==> src/rtl/mips_control_fsm.sv <==
// Multi-cycle main controller for the non-pipelined MIPS core: sequences FETCH..JUMP from the
// IR opcode/funct and drives datapath mux selects, write enables and the ALU-op class.
module mips_control_fsm #(
    parameter logic [4:0] RA_REG = 5'd31
) (
    input  logic       i_clk,
    input  logic       i_rst,
    input  logic       i_en,
    input  logic [5:0] i_op,
    input  logic [5:0] i_funct,
    input  logic       i_zero,
    output logic [3:0] o_state,
    output logic       o_ir_write,
    output logic       o_iord,
    output logic       o_mem_write,
    output logic [1:0] o_mem_size,
    output logic       o_reg_write,
    output logic [1:0] o_reg_dst,
    output logic [1:0] o_mem_to_reg,
    output logic       o_alu_src_a,
    output logic [1:0] o_alu_src_b,
    output logic [1:0] o_alu_op,
    output logic [1:0] o_pc_src,
    output logic       o_pc_en,
    output logic       o_illegal_op
);

    typedef enum logic [3:0] {
        FETCH         = 4'd0,
        DECODE        = 4'd1,
        MEMADDR       = 4'd2,
        MEMREAD       = 4'd3,
        MEMWRITEBACK  = 4'd4,
        MEMWRITE      = 4'd5,
        EXECUTE       = 4'd6,
        ALUWRITEBACK  = 4'd7,
        BRANCH        = 4'd8,
        ADDIEXECUTE   = 4'd9,
        ADDIWRITEBACK = 4'd10,
        JUMP          = 4'd11
    } mips_state_e;

    typedef enum logic [5:0] {
        OP_RTYPE = 6'h00,
        OP_J     = 6'h02,
        OP_JAL   = 6'h03,
        OP_BEQ   = 6'h04,
        OP_BNE   = 6'h05,
        OP_ADDI  = 6'h08,
        OP_ADDIU = 6'h09,
        OP_SLTI  = 6'h0A,
        OP_SLTIU = 6'h0B,
        OP_ANDI  = 6'h0C,
        OP_ORI   = 6'h0D,
        OP_LUI   = 6'h0F,
        OP_LW    = 6'h23,
        OP_LBU   = 6'h24,
        OP_LHU   = 6'h25,
        OP_SB    = 6'h28,
        OP_SH    = 6'h29,
        OP_SW    = 6'h2B,
        OP_LL    = 6'h30,
        OP_SC    = 6'h38
    } mips_op_e;

    typedef enum logic [5:0] {
        F_SLL  = 6'h00,
        F_SRL  = 6'h02,
        F_SRA  = 6'h03,
        F_SLLV = 6'h04,
        F_SRLV = 6'h06,
        F_SRAV = 6'h07,
        F_JR   = 6'h08,
        F_ADD  = 6'h20,
        F_ADDU = 6'h21,
        F_SUB  = 6'h22,
        F_SUBU = 6'h23,
        F_AND  = 6'h24,
        F_OR   = 6'h25,
        F_XOR  = 6'h26,
        F_NOR  = 6'h27,
        F_SLT  = 6'h2A,
        F_SLTU = 6'h2B
    } mips_funct_e;

    // The link register is hard-wired in the datapath through reg_dst=10; r0 would discard the link.
    generate
        if (RA_REG == 5'd0) begin : g_ra_check
            $error("RA_REG must not select r0");
        end
    endgenerate

    mips_state_e r_state;
    mips_state_e w_state_next;

    logic w_funct_ok;
    logic w_is_load;
    logic w_is_store;
    logic w_is_rtype;
    logic w_is_jr;
    logic w_is_branch;
    logic w_is_ialu;
    logic w_is_jump;
    logic w_is_legal;
    logic [1:0] w_mem_size;
    logic w_go;

    assign w_go = i_en & ~i_rst;

    always_comb begin
        w_funct_ok = 1'b0;
        case (i_funct)
            F_SLL, F_SRL, F_SRA, F_SLLV, F_SRLV, F_SRAV,
            F_ADD, F_ADDU, F_SUB, F_SUBU, F_AND, F_OR,
            F_XOR, F_NOR, F_SLT, F_SLTU: w_funct_ok = 1'b1;
            default:                     w_funct_ok = 1'b0;
        endcase
    end

    // Instruction class from the opcode; SC is deliberately left unclassified so it decodes illegal.
    always_comb begin
        w_is_load   = 1'b0;
        w_is_store  = 1'b0;
        w_is_rtype  = 1'b0;
        w_is_jr     = 1'b0;
        w_is_branch = 1'b0;
        w_is_ialu   = 1'b0;
        w_is_jump   = 1'b0;
        case (i_op)
            OP_LW, OP_LBU, OP_LHU, OP_LL: w_is_load = 1'b1;
            OP_SW, OP_SH, OP_SB:          w_is_store = 1'b1;
            OP_RTYPE: begin
                if (i_funct == F_JR) begin
                    w_is_jr = 1'b1;
                end else begin
                    w_is_rtype = w_funct_ok;
                end
            end
            OP_BEQ, OP_BNE:               w_is_branch = 1'b1;
            OP_ADDI, OP_ADDIU, OP_SLTI, OP_SLTIU,
            OP_ANDI, OP_ORI, OP_LUI:      w_is_ialu = 1'b1;
            OP_J, OP_JAL:                 w_is_jump = 1'b1;
            default: ;
        endcase
    end

    assign w_is_legal = w_is_load | w_is_store | w_is_rtype | w_is_jr |
                        w_is_branch | w_is_ialu | w_is_jump;

    always_comb begin
        w_mem_size = 2'b00;
        case (i_op)
            OP_LHU, OP_SH: w_mem_size = 2'b01;
            OP_LBU, OP_SB: w_mem_size = 2'b10;
            default:       w_mem_size = 2'b00;
        endcase
    end

    always_ff @(posedge i_clk or posedge i_rst) begin
        if (i_rst) begin
            r_state <= FETCH;
        end else begin
            r_state <= w_state_next;
        end
    end

    always_comb begin
        w_state_next = r_state;
        case (r_state)
            FETCH:         if (i_en) w_state_next = DECODE;
            DECODE: begin
                if (i_en) begin
                    if (w_is_load | w_is_store)   w_state_next = MEMADDR;
                    else if (w_is_rtype)          w_state_next = EXECUTE;
                    else if (w_is_jr | w_is_jump) w_state_next = JUMP;
                    else if (w_is_branch)         w_state_next = BRANCH;
                    else if (w_is_ialu)           w_state_next = ADDIEXECUTE;
                    else                          w_state_next = FETCH;
                end
            end
            MEMADDR:       if (i_en) w_state_next = w_is_store ? MEMWRITE : MEMREAD;
            MEMREAD:       if (i_en) w_state_next = MEMWRITEBACK;
            MEMWRITEBACK:  if (i_en) w_state_next = FETCH;
            MEMWRITE:      if (i_en) w_state_next = FETCH;
            EXECUTE:       if (i_en) w_state_next = ALUWRITEBACK;
            ALUWRITEBACK:  if (i_en) w_state_next = FETCH;
            BRANCH:        if (i_en) w_state_next = FETCH;
            ADDIEXECUTE:   if (i_en) w_state_next = ADDIWRITEBACK;
            ADDIWRITEBACK: if (i_en) w_state_next = FETCH;
            JUMP:          if (i_en) w_state_next = FETCH;
            // Unencoded codes recover even while stalled so a corrupted register cannot hang the core.
            default:       w_state_next = FETCH;
        endcase
    end

    logic w_ir_write;
    logic w_mem_write;
    logic w_reg_write;
    logic w_pc_write;
    logic w_branch_take;
    logic w_illegal;

    always_comb begin
        w_ir_write    = 1'b0;
        w_mem_write   = 1'b0;
        w_reg_write   = 1'b0;
        w_pc_write    = 1'b0;
        w_branch_take = 1'b0;
        w_illegal     = 1'b0;
        o_iord        = 1'b0;
        o_mem_size    = 2'b00;
        o_reg_dst     = 2'b00;
        o_mem_to_reg  = 2'b00;
        o_alu_src_a   = 1'b0;
        o_alu_src_b   = 2'b00;
        o_alu_op      = 2'b00;
        o_pc_src      = 2'b00;
        if (!i_rst) begin
            case (r_state)
                FETCH: begin
                    w_ir_write  = 1'b1;
                    o_alu_src_b = 2'b01;
                    w_pc_write  = 1'b1;
                end
                DECODE: begin
                    o_alu_src_b = 2'b11;
                    w_illegal   = ~w_is_legal;
                end
                MEMADDR: begin
                    o_alu_src_a = 1'b1;
                    o_alu_src_b = 2'b10;
                end
                MEMREAD: begin
                    o_iord     = 1'b1;
                    o_mem_size = w_mem_size;
                end
                MEMWRITEBACK: begin
                    w_reg_write  = 1'b1;
                    o_mem_to_reg = 2'b01;
                end
                MEMWRITE: begin
                    o_iord      = 1'b1;
                    w_mem_write = 1'b1;
                    o_mem_size  = w_mem_size;
                end
                EXECUTE: begin
                    o_alu_src_a = 1'b1;
                    o_alu_op    = 2'b10;
                end
                ALUWRITEBACK: begin
                    w_reg_write = 1'b1;
                    o_reg_dst   = 2'b01;
                end
                BRANCH: begin
                    o_alu_src_a   = 1'b1;
                    o_alu_op      = 2'b01;
                    o_pc_src      = 2'b01;
                    w_branch_take = ((i_op == OP_BEQ) & i_zero) | ((i_op == OP_BNE) & ~i_zero);
                end
                ADDIEXECUTE: begin
                    o_alu_src_a = 1'b1;
                    o_alu_src_b = 2'b10;
                    o_alu_op    = 2'b11;
                end
                ADDIWRITEBACK: begin
                    w_reg_write = 1'b1;
                end
                JUMP: begin
                    w_pc_write = 1'b1;
                    o_pc_src   = (i_op == OP_RTYPE) ? 2'b11 : 2'b10;
                    // PC already holds PC+4 from FETCH, which is the link value for JAL.
                    if (i_op == OP_JAL) begin
                        w_reg_write  = 1'b1;
                        o_reg_dst    = 2'b10;
                        o_mem_to_reg = 2'b10;
                    end
                end
                default: ;
            endcase
        end
    end

    assign o_state      = r_state;
    assign o_ir_write   = w_ir_write & w_go;
    assign o_mem_write  = w_mem_write & w_go;
    assign o_reg_write  = w_reg_write & w_go;
    assign o_pc_en      = (w_pc_write | w_branch_take) & w_go;
    assign o_illegal_op = w_illegal & w_go;

endmodule

==> config.mk <==
export PLATFORM = asap7
export DESIGN_NAME = mips_control_fsm
export DESIGN_NICKNAME = d
export VERILOG_FILES = /design/src/rtl/mips_control_fsm.sv
export SDC_FILE = /design/constraint.sdc
export NUM_CORES = 1
export LEC_CHECK = 0
export ABC_AREA = 0
export BUFFER_PORTS_ARGS = -buffer_cell BUFx2_ASAP7_75t_R
export CORE_MARGIN = 1
export CORE_UTILIZATION = 45
export CORNER = TC
export DETAILED_ROUTE_END_ITERATION = 10
export PLACE_DENSITY_LB_ADDON = 0.12
export SETUP_SLACK_MARGIN = 5.0
export SYNTH_ARGS = -nofsm -noshare
export SYNTH_HDL_FRONTEND = slang
export SYNTH_SLANG_ARGS = --single-unit
==> constraint.sdc <==
# times in ps, capacitances in fF
create_clock -name i_clk -period 670 [get_ports i_clk]
set_input_delay 100.5 -clock i_clk [delete_from_list [all_inputs] [get_ports i_clk]]
set_output_delay 100.5 -clock i_clk [all_outputs]
set_load 1 [all_outputs]
==> results of run 1 <==
-- final timing paths --
path | endpoint | start | slack, ps | cells past startpoint
max | o_reg_write | o_state[0] | 248 | 6
min | o_state[3] | i_rst | 75 | 2
max reg2reg | o_state[1] | o_state[1] | 402 | 5
min reg2reg | o_state[0] | o_state[0] | 99 | 1
max in group asynchronous | o_state[0] | i_rst | 580 | 2
min in group i_clk | o_state[0] | o_state[0] | 99 | 1
-- report_power, final --
part	total, uW	internal [uW]	switching [uW]
combinational	47.3	23.9	23.3
clock	7.24	4.49	2.74
sequential	20.5	9.64	10.9
total	75.0	38.1	36.9
-- critical path, cell delays in order, from the launching register on --
cell         delay, ps
DFFASRHQNx1        102
INVx1               57
AND3x1              31
AO21x1              21
AO32x1              29
OA21x2              24
BUFx2               19
-- logic make-up (layout without fill, tap and decap cells) --
kind of cell | after synthesis | count (layout)
compound gates | 28 | 28
other cells | 1 | 4
simple gates | 56 | 56
flops | 4 | 4
buf+inv | 26 | 58
xor+xnor | 2 | 2
-- cells in the final DEF, fill, tap and decap left out, types with 5 or more instances in the layout --
cell type / n
NOR2x1: 6
NAND2x1: 6
OR3x1: 9
OAI21x1: 5
BUFx2: 41
INVx1: 13
AO21x1: 6
AND3x1: 12
AND2x2: 8
OA21x2: 5
-- cell type report --
class	count	area (um2)
clock buffers	3	0.2187
fillers	170	9.375
inverters	17	0.8019
multi-input cells	86	8.763
flip-flops and latches	4	1.516
well taps	36	1.050
tie cells	4	0.1750
repair buffers	38	2.770
-- per-stage QoR --
step	std cells	utilization (%)	setup slack, ps
6_report	188	62.00	248.2
5_1_grt	188	62.00	237.2
4_1_cts	188	62.00	250.1
3_5_place_dp	185	61.11	254.6
3_3_place_gp	185	61.11	257.6
2_1_floorplan	120	-	305.8
-- routing by layer --
metal,share of wire [%],up-vias,GRT usage (%)
M5,3.8,0,2.218
M3,47,80,13.58
M4,9.8,14,2.671
M6,0,0,0
M7,0,-,0
M1,-,489,-
M2,39,638,15.85
==> metrics.txt, run 1 <==
outcome completed; post-placement cell area 15.08 um2; Reg clk slew, reported paths 10 ps; total power draw 75.03 uW; DR pass1 iterations 3; Detail Placement HPWL 235.5 um; Placer Congestion 0.4989; M2 Routed Length 111 um; Num CTS Buffers 3; max-capacitance violation count 0; Mapped Cells 117; HP Class input port to async pin; max FFs per register 4; Setup Skew 1.358 ps; Worst setup EP type output port; RSZ-0062 raised after global routing false; layout net count 170; total of warnings raised by yosys 1; Horiz. Die Dim 7.119 um; row cnt 18; Slew headroom 56.68%; first-pass GRT wire length 482 um; WL M4 28 um; total power divided by cell area 4905 mW/mm2; Port-buffer cells 38; M3 wire length 136 um; Critical Path AT 321 ps; hold buffers post-CTS 0; Min Hold Slack 75.45 ps; Vias per Instance 6.495; Die ar. 50.68 um2; vias in the first global route 1132; Final setup viols 0; category of the most critical setup path flip-flop to output port; setup TNS 0 ps; CP required 570 ps; #FFs+latches synth 4; top_reg_cell synth DFFASRHQNx1; Synth area leader DFFASRHQNx1; root buf cell BUFx2; top cells by count, synth INVx1 (13), AND3x1 (12), OR3x1 (9), AND2x2 (8), BUFx2 (8); final hold violation count 0; Post-route DRC 0; Antenna Nets Post-Route 0; Die Y 7.119 um; core area 24.67 um2; CTS H-tree depth 1; synthesized area 11.80 um2; CTS Buffer Depth 2; max-slew violations 0; CTS tree built; share of layout cells above drive strength 1 44.74%; highest clock rate 2371 MHz; Overall Global Routing Usage 7.058%; static leakage 0.01261 uW; post-DR wirelength/cell 1.527 um; post-synthesis compound-gate area fraction 27.19%; Final Cell Area 15.29 um2; Yosys top cell area share 12.86%; post-synthesis cell type count 30; Worst Max-Slew Pin Slew 138.6 ps; Max Fanout on Critical Path 14; Avg Cell Area, Syn 0.1008 um2; Post-CTS Resized 0; Clk Latency, worst-skew pair 34 ps; routed via count 1221; post-synthesis xor/xnor area fraction 2.719%; min Tclk post-route 421.8 ps; maximum VDD drop 2908 uV; post-synthesis simple-gate area fraction 44.38%; GR Overflow Total 0; combinational family with the most area after synthesis simple AND/OR/NAND/NOR gates; # diodes 0; fraction of registers with async set/reset 100.0%; Starting Density 47.81%; adder-cell share of the synthesized area 0%; clk sinks 4; Area contributors post-synth DFFASRHQNx1 (13%), AND3x1 (8.9%), OR3x1 (6.7%); Startpoint Class flip-flop; setup bufs post-CTS 0; most frequent cell after synthesis INVx1; Ports 39; Tcrit/Tclk final 62.96%; sequential share of the synthesized area 12.86%; DRT iter0 DRCs 19; P&R area growth vs syn 29.67%; routed wire length 287 um; largest net degree at the start of global routing 18
No activity file was read; power rests on OpenSTA's default activity.
==> inputs of run 2 (changes only) <==
--- a/config.mk
+++ b/config.mk
@@ -5,7 +5,7 @@
 export SDC_FILE = /design/constraint.sdc
 export NUM_CORES = 1
 export LEC_CHECK = 0
-export ABC_AREA = 0
+export ABC_AREA = 1
 export BUFFER_PORTS_ARGS = -buffer_cell BUFx2_ASAP7_75t_R
 export CORE_MARGIN = 1
 export CORE_UTILIZATION = 45
==> constraint.sdc (replaced) <==
# times in ps, capacitances in fF
create_clock -name i_clk -period 353 [get_ports i_clk]
set_input_delay 52.95 -clock i_clk [delete_from_list [all_inputs] [get_ports i_clk]]
set_output_delay 52.95 -clock i_clk [all_outputs]
set_load 1 [all_outputs]
==> run 2 against run 1 <==
  * Combinational power increased by 140%
  * Register-to-register slack lost 280 ps
  * Setup slack got worse by 230 ps
  * Non-clock buffer count grew 1
  * Sequential power grew 61%
  * Flip-flop and latch count did not move
  * Wire length increased by 6.6%
  * Clock-buffer cell count unchanged
  * Sequential share of layout area decreased by 1.9 points
  * Global-route usage is 0.33 points lower
  * Highest routed layer unchanged
==> metrics.txt, run 2 <==
max-capacitance violation count 0 (unchanged); post-synthesis cell type count 28 (was 30); setup slack at placement 56.65 ps (was 254.6 ps); CTS tree built (unchanged); M3 wire length 153 um (was 136 um); Clk Latency, worst-skew pair 34 ps (about the same); routed wire length 306 um (was 287 um); WL M4 19 um (was 28 um); leading cell types in the layout, fill and taps excluded BUFx2 (41), NOR2x1 (19), NAND2x1 (14) (was BUFx2 (41), INVx1 (13), AND3x1 (12)); HP Class input port to async pin (unchanged); Detail Placement HPWL 279.4 um (was 235.5 um); Die Y 7.774 um (was 7.119 um); Overall Global Routing Usage 6.728% (was 7.058%); Port-buffer cells 38 (unchanged); multi-input combinational cell area 11.72 um2 (was 8.763 um2); reg2reg setup slack 117 ps (was 402 ps); Worst setup EP type output port (unchanged); layout net count 199 (was 170); max FFs per register 4 (unchanged); fraction of registers with async set/reset 100.0% (unchanged); Worst Max-Slew Pin Slew 89.55 ps (was 138.6 ps); Die ar. 60.44 um2 (was 50.68 um2); Ports 39 (unchanged); R2R cell count 7 (was 5); Starting Density 46.23% (was 47.81%); Final WS setup 18.76 ps (was 248.2 ps); Placer Congestion 0.4637 (was 0.4989); DRT iter0 DRCs 26 (was 19); M2 Routed Length 108 um (was 111 um); commonest non-fill, non-tap cell in the layout BUFx2 (unchanged); setup TNS 0 ps (unchanged); CP most frequent cell NOR2x2; Tcrit/Tclk final 94.69%; setup bufs post-CTS 0 (unchanged); Area contributors post-synth NOR2x1 (11%), DFFASRHQNx1 (10%), NOR2x2 (8.7%) (was DFFASRHQNx1 (13%), AND3x1 (8.9%), OR3x1 (6.7%)); Num CTS Buffers 3 (unchanged); Antenna Nets Post-Route 0 (unchanged); CP required 300 ps (was 570 ps); max-slew violations 0 (unchanged); highest clock rate 2992 MHz; Setup Skew 1.122 ps (was 1.358 ps); top cells by count, synth NOR2x1 (19), NAND2x1 (14), AND3x1 (13), INVx1 (13), AOI21x1 (10) (was INVx1 (13), AND3x1 (12), OR3x1 (9), AND2x2 (8), BUFx2 (8)); post-layout util 58.09% (was 62.00%); post-DR wirelength/cell 1.372 um (was 1.527 um); static leakage 0.01587 uW (was 0.01261 uW); outcome completed (unchanged); Crit path largest cell delay 84 ps (was 102 ps); Synth area leader NOR2x1 (was DFFASRHQNx1); core area 32.46 um2 (was 24.67 um2); Slew headroom 72.01% (was 56.68%); min Tclk post-route 334.2 ps; CTS H-tree depth 1 (unchanged); final hold violation count 0 (unchanged); clk sinks 4 (unchanged); Vias per Instance 5.596 (was 6.495); Horiz. Die Dim 7.774 um (was 7.119 um); DR pass1 iterations 2 (was 3); share of layout cells above drive strength 1 43.65% (was 44.74%); sequential share of the synthesized area 10.11% (was 12.86%); # diodes 0 (unchanged); most frequent cell after synthesis NOR2x1 (was INVx1); Yosys top cell area share 11.08% (was 12.86%); Post-route DRC 0 (unchanged); Mapped Cells 141 (was 117); first-pass GRT wire length 522 um (was 482 um); GR Overflow Total 0 (unchanged); RSZ-0062 raised after global routing false (unchanged); worst-path cell with the longest stage delay DFFASRHQNx1 (unchanged); maximum VDD drop 5587 uV (was 2908 uV); RR Endpoint o_state[1] (unchanged); category of the most critical setup path flip-flop to output port (unchanged); root buf cell BUFx2 (unchanged); Post-CTS Resized 0 (unchanged); total power divided by cell area 8579 mW/mm2 (was 4905 mW/mm2); top_reg_cell synth DFFASRHQNx1 (unchanged); row cnt 21 (was 18); non-filler cells, final 223 (was 188); synthesized area 15.00 um2 (was 11.80 um2); total of warnings raised by yosys 1 (unchanged); CTS Buffer Depth 2 (unchanged); Critical Path AT 281 ps (was 321 ps); #FFs+latches synth 4 (unchanged); flip-flop and latch area 1.516 um2 (unchanged); Fillers 223 (was 170); Avg Cell Area, Syn 0.1064 um2 (was 0.1008 um2); Max Fanout on Critical Path 8 (was 14); vias in the first global route 1271 (was 1132); Final setup viols 0 (unchanged); Inst Count DP 220 (was 185); Critical Path, Cell by Cell INVx4, NOR2x2, NAND2x2, NOR2x1, AND2x2, NAND3x1, NOR2x2, BUFx2 (was INVx1, AND3x1, AO21x1, AO32x1, OA21x2, BUFx2); hold buffers post-CTS 0 (unchanged); Startpoint Class flip-flop (unchanged); routed via count 1248 (was 1221); Reg clk slew, reported paths 9 ps (was 10 ps); FF-to-FF Start o_state[3] (was o_state[1]); P&R area growth vs syn 25.65% (was 29.67%); largest net degree at the start of global routing 15 (was 18)
run 2: worst max-delay path by stage:
stage | depth (start not counted) | end | slack (ps) | startpoint
after global routing | 8 | o_illegal_op | 8 | o_state[1]
after CTS | 8 | o_illegal_op | 19 | o_state[1]
after detailed placement | 8 | o_illegal_op | 57 | o_state[1]
after global placement | 8 | o_illegal_op | 62 | o_state[1]
final | 8 | o_illegal_op | 19 | o_state[1]
after floorplan | 7 | o_illegal_op | 93 | o_state[1]
run 2: stage by stage:
stage	cell area, um2	power (uW)	hold slack (ps)
4_1_cts	18.85	162.7	56.15
6_report	18.85	161.7	57.03
5_1_grt	18.85	168.8	58.85
3_5_place_dp	18.63	148.8	91.74
3_3_place_gp	18.63	147.8	91.40
2_1_floorplan	15.13	128.3	63.33
run 2: power by group:
| part | leakage, uW | internal (uW) | total, uW | switching (uW) |
|---|---|---|---|---|
| registers | 0.000658 | 19.0 | 33.1 | 14.1 |
| clock network | 0.000205 | 8.53 | 13.7 | 5.13 |
| logic | 0.0150 | 50.1 | 115 | 64.8 |
run 2: routing by layer:
layer / share of wire [%] / global-route usage [%] / vias to the layer above
M2: 35 / 12.92 / 628
M5: 7.8 / 3.561 / 0
M7: 0 / 0 / -
M3: 50 / 14.55 / 64
M6: 0 / 0 / 0
M1: - / - / 530
M4: 6.2 / 1.681 / 26
run 2: cells by family (layout without fill, tap and decap cells):
group | after synthesis | in the layout | synth area share (%)
AND/OR/NAND/NOR | 85 | 85 | 59.48
buffers and inverters | 26 | 63 | 11.47
AO/OA/AOI/OAI | 25 | 25 | 18.66
flip-flops | 4 | 4 | 10.11
other | 1 | 4 | 0.2915
run 2: worst max-delay path: cells and delay by family, from the launching register on:
family / cells / cell delay (ps)
simple gates: 6 / 114
buf+inv: 2 / 47
flops: 1 / 84
run 2: area by class of cell:
type / count / area share, %
tie cells: 4 / 0.9281
flip-flops and latches: 4 / 8.043
well taps: 42 / 6.497
multi-input cells: 110 / 62.18
clock buffers: 3 / 1.160
inverters: 21 / 6.032
repair buffers: 39 / 15.16
==> inputs of run 3 (changes only) <==
--- a/config.mk
+++ b/config.mk
@@ -5,13 +5,13 @@
 export SDC_FILE = /design/constraint.sdc
 export NUM_CORES = 1
 export LEC_CHECK = 0
-export ABC_AREA = 1
 export BUFFER_PORTS_ARGS = -buffer_cell BUFx2_ASAP7_75t_R
 export CORE_MARGIN = 1
-export CORE_UTILIZATION = 45
+export CORE_UTILIZATION = 44
 export CORNER = TC
 export DETAILED_ROUTE_END_ITERATION = 10
-export PLACE_DENSITY_LB_ADDON = 0.12
+export HOLD_SLACK_MARGIN = 15.0
+export PLACE_DENSITY = 0.76
 export SETUP_SLACK_MARGIN = 5.0
 export SYNTH_ARGS = -nofsm -noshare
 export SYNTH_HDL_FRONTEND = slang
==> run 3 against run 2 <==
  * Sequential share of layout area is 1.6 points higher
  * Fmax grew 2.4%
  * Sequential power decreased by 26%
  * Worst hold slack lost 30 ps
  * Highest routed layer unchanged
==> metrics.txt, run 3 (synthesis results as in run 1) <==
Placer Congestion 0.5010 (was 0.4637); Overall Global Routing Usage 7.293% (was 6.728%); DRT iter0 DRCs 29 (was 26); routed via count 1280 (was 1248); max-capacitance violation count 0 (unchanged); crit path from o_state[1] (unchanged); P&R area growth vs syn 32.64% (was 25.65%); Worst setup EP type output port (unchanged); Die Y 7.177 um (was 7.774 um); Horiz. Die Dim 7.177 um (was 7.774 um); highest clock rate 3063 MHz (was 2992 MHz); Critical Path AT 273 ps (was 281 ps); CTS H-tree depth 1 (unchanged); CTS Buffer Depth 2 (unchanged); Clk Latency, worst-skew pair 35 ps (was 34 ps); Num CTS Buffers 3 (unchanged); Detail Placement HPWL 252.6 um (was 279.4 um); routed wire length 308 um (was 306 um); DR pass1 iterations 2 (unchanged); outcome completed (unchanged); total power divided by cell area 9572 mW/mm2 (was 8579 mW/mm2); min Tclk post-route 326.4 ps (was 334.2 ps); final hold violation count 0 (unchanged); Slew headroom 72.14% (was 72.01%); Startpoint Class flip-flop (unchanged); RSZ-0062 raised after global routing false (unchanged); Vias per Instance 6.667 (was 5.596); worst setup path endpoint o_pc_src[0] (was o_illegal_op); HP Class input port to async pin (unchanged); core area 24.93 um2 (was 32.46 um2); setup slack at placement 31.62 ps (was 56.65 ps); root buf cell BUFx2 (unchanged); flip-flop and latch area 1.516 um2 (unchanged); vias in the first global route 1145 (was 1271); Reg clk slew, reported paths 11 ps (was 9 ps); largest net degree at the start of global routing 14 (was 15); Antenna Nets Post-Route 0 (unchanged); CTS tree built (unchanged); Tcrit/Tclk final 92.48% (was 94.69%); Fillers 175 (was 223); Port-buffer cells 38 (unchanged); GR Overflow Total 0 (unchanged); # diodes 0 (unchanged); leading cell types in the layout, fill and taps excluded BUFx2 (41), INVx1 (13), AND3x1 (12) (was BUFx2 (41), NOR2x1 (19), NAND2x1 (14)); RR Endpoint o_state[1] (unchanged); category of the most critical setup path flip-flop to output port (unchanged); reg2reg setup slack 112 ps (was 117 ps); Worst Max-Slew Pin Slew 89.17 ps (was 89.55 ps); clk sinks 4 (unchanged); layout net count 174 (was 199); Post-CTS Resized 0 (unchanged); Max Fanout on Critical Path 9 (was 8); Starting Density 47.31% (was 46.23%); Final WS setup 26.56 ps (was 18.76 ps); post-DR wirelength/cell 1.604 um (was 1.372 um); setup TNS 0 ps (unchanged); first-pass GRT wire length 491 um (was 522 um); hold buffers post-CTS 0 (unchanged); FF-to-FF Start o_state[1] (was o_state[3]); worst-path cell with the longest stage delay DFFASRHQNx1 (unchanged); R2R cell count 5 (was 7); multi-input combinational cell area 8.763 um2 (was 11.72 um2); Critical Path, Cell by Cell BUFx3, OR5x1, OAI21x1, AND3x1, BUFx2 (was INVx4, NOR2x2, NAND2x2, NOR2x1, AND2x2, NAND3x1, NOR2x2, BUFx2); row cnt 18 (was 21); setup bufs post-CTS 0 (unchanged); maximum VDD drop 5758 uV (was 5587 uV); Crit path largest cell delay 92 ps (was 84 ps); max FFs per register 4 (unchanged); Post-route DRC 0 (unchanged); CP required 300 ps (about the same); Die ar. 51.51 um2 (was 60.44 um2); max-slew violations 0 (unchanged); share of layout cells above drive strength 1 46.15% (was 43.65%); Setup Skew 2.221 ps (was 1.122 ps); commonest non-fill, non-tap cell in the layout BUFx2 (unchanged); static leakage 0.01316 uW (was 0.01587 uW); Ports 39 (unchanged); Final setup viols 0 (unchanged)
==> run 3: cell count changes in the layout (fill, tap and decap cells not counted), moves of 6 or more <==
cell,previous run,this run
AOI21x1,10,1
NAND2x2,6,0
NAND2x1,14,6
NOR2x2,9,0
NOR2x1,19,6
==> run 3: cell type report <==
type,instances,area share (%)
clock buffers,3,1.398
inverters,17,5.126
multi-input cells,86,56.01
flip-flops and latches,4,9.692
well taps,36,6.710
tie cells,4,1.118
repair buffers,42,19.94
==> run 3: per-layer routing <==
metal	wire, um	global-route usage (%)
M2	103	14.66
M3	149	15.09
M4	39	2.787
M5	16	3.015
M6	0	0
M7	0	0
==> run 3: critical path: cells and delay by family (launching register included) <==
family          cells  cell delay [ps]
compound gates      1               10
buf+inv             2               63
flops               1               92
simple gates        2               71
==> run 3: how the worst min path moves through the flow <==
stage | from | to | slack, ps | cells past startpoint
global placement | i_rst | o_state[2] | 63 | 2
detailed placement | i_rst | o_state[2] | 64 | 2
CTS | i_rst | o_state[2] | 26 | 2
floorplan | i_rst | o_state[0] | 40 | 1
finish | i_rst | o_state[2] | 27 | 2
global route | i_rst | o_state[2] | 27 | 2
==> run 3: report_power, final <==
part           internal (uW)  total [uW]  switching, uW
Clock                   8.54        14.1           5.51
Combinational           50.5         111           60.8
Sequential              18.2        24.4           6.13
==> run 3: through the flow <==
stage          hold WS, ps  cell area (um2)  util (%)  total power (uW)  cells
6_report             26.54            15.64     62.75             149.7    192
5_1_grt              26.72            15.64     62.75             156.5    192
4_1_cts              26.42            15.64     62.75             149.6    192
3_5_place_dp         63.80            15.43     61.87             135.3    189
3_3_place_gp         63.33            15.43     61.87             134.1    189
2_1_floorplan        40.18            11.93         -             109.3    120
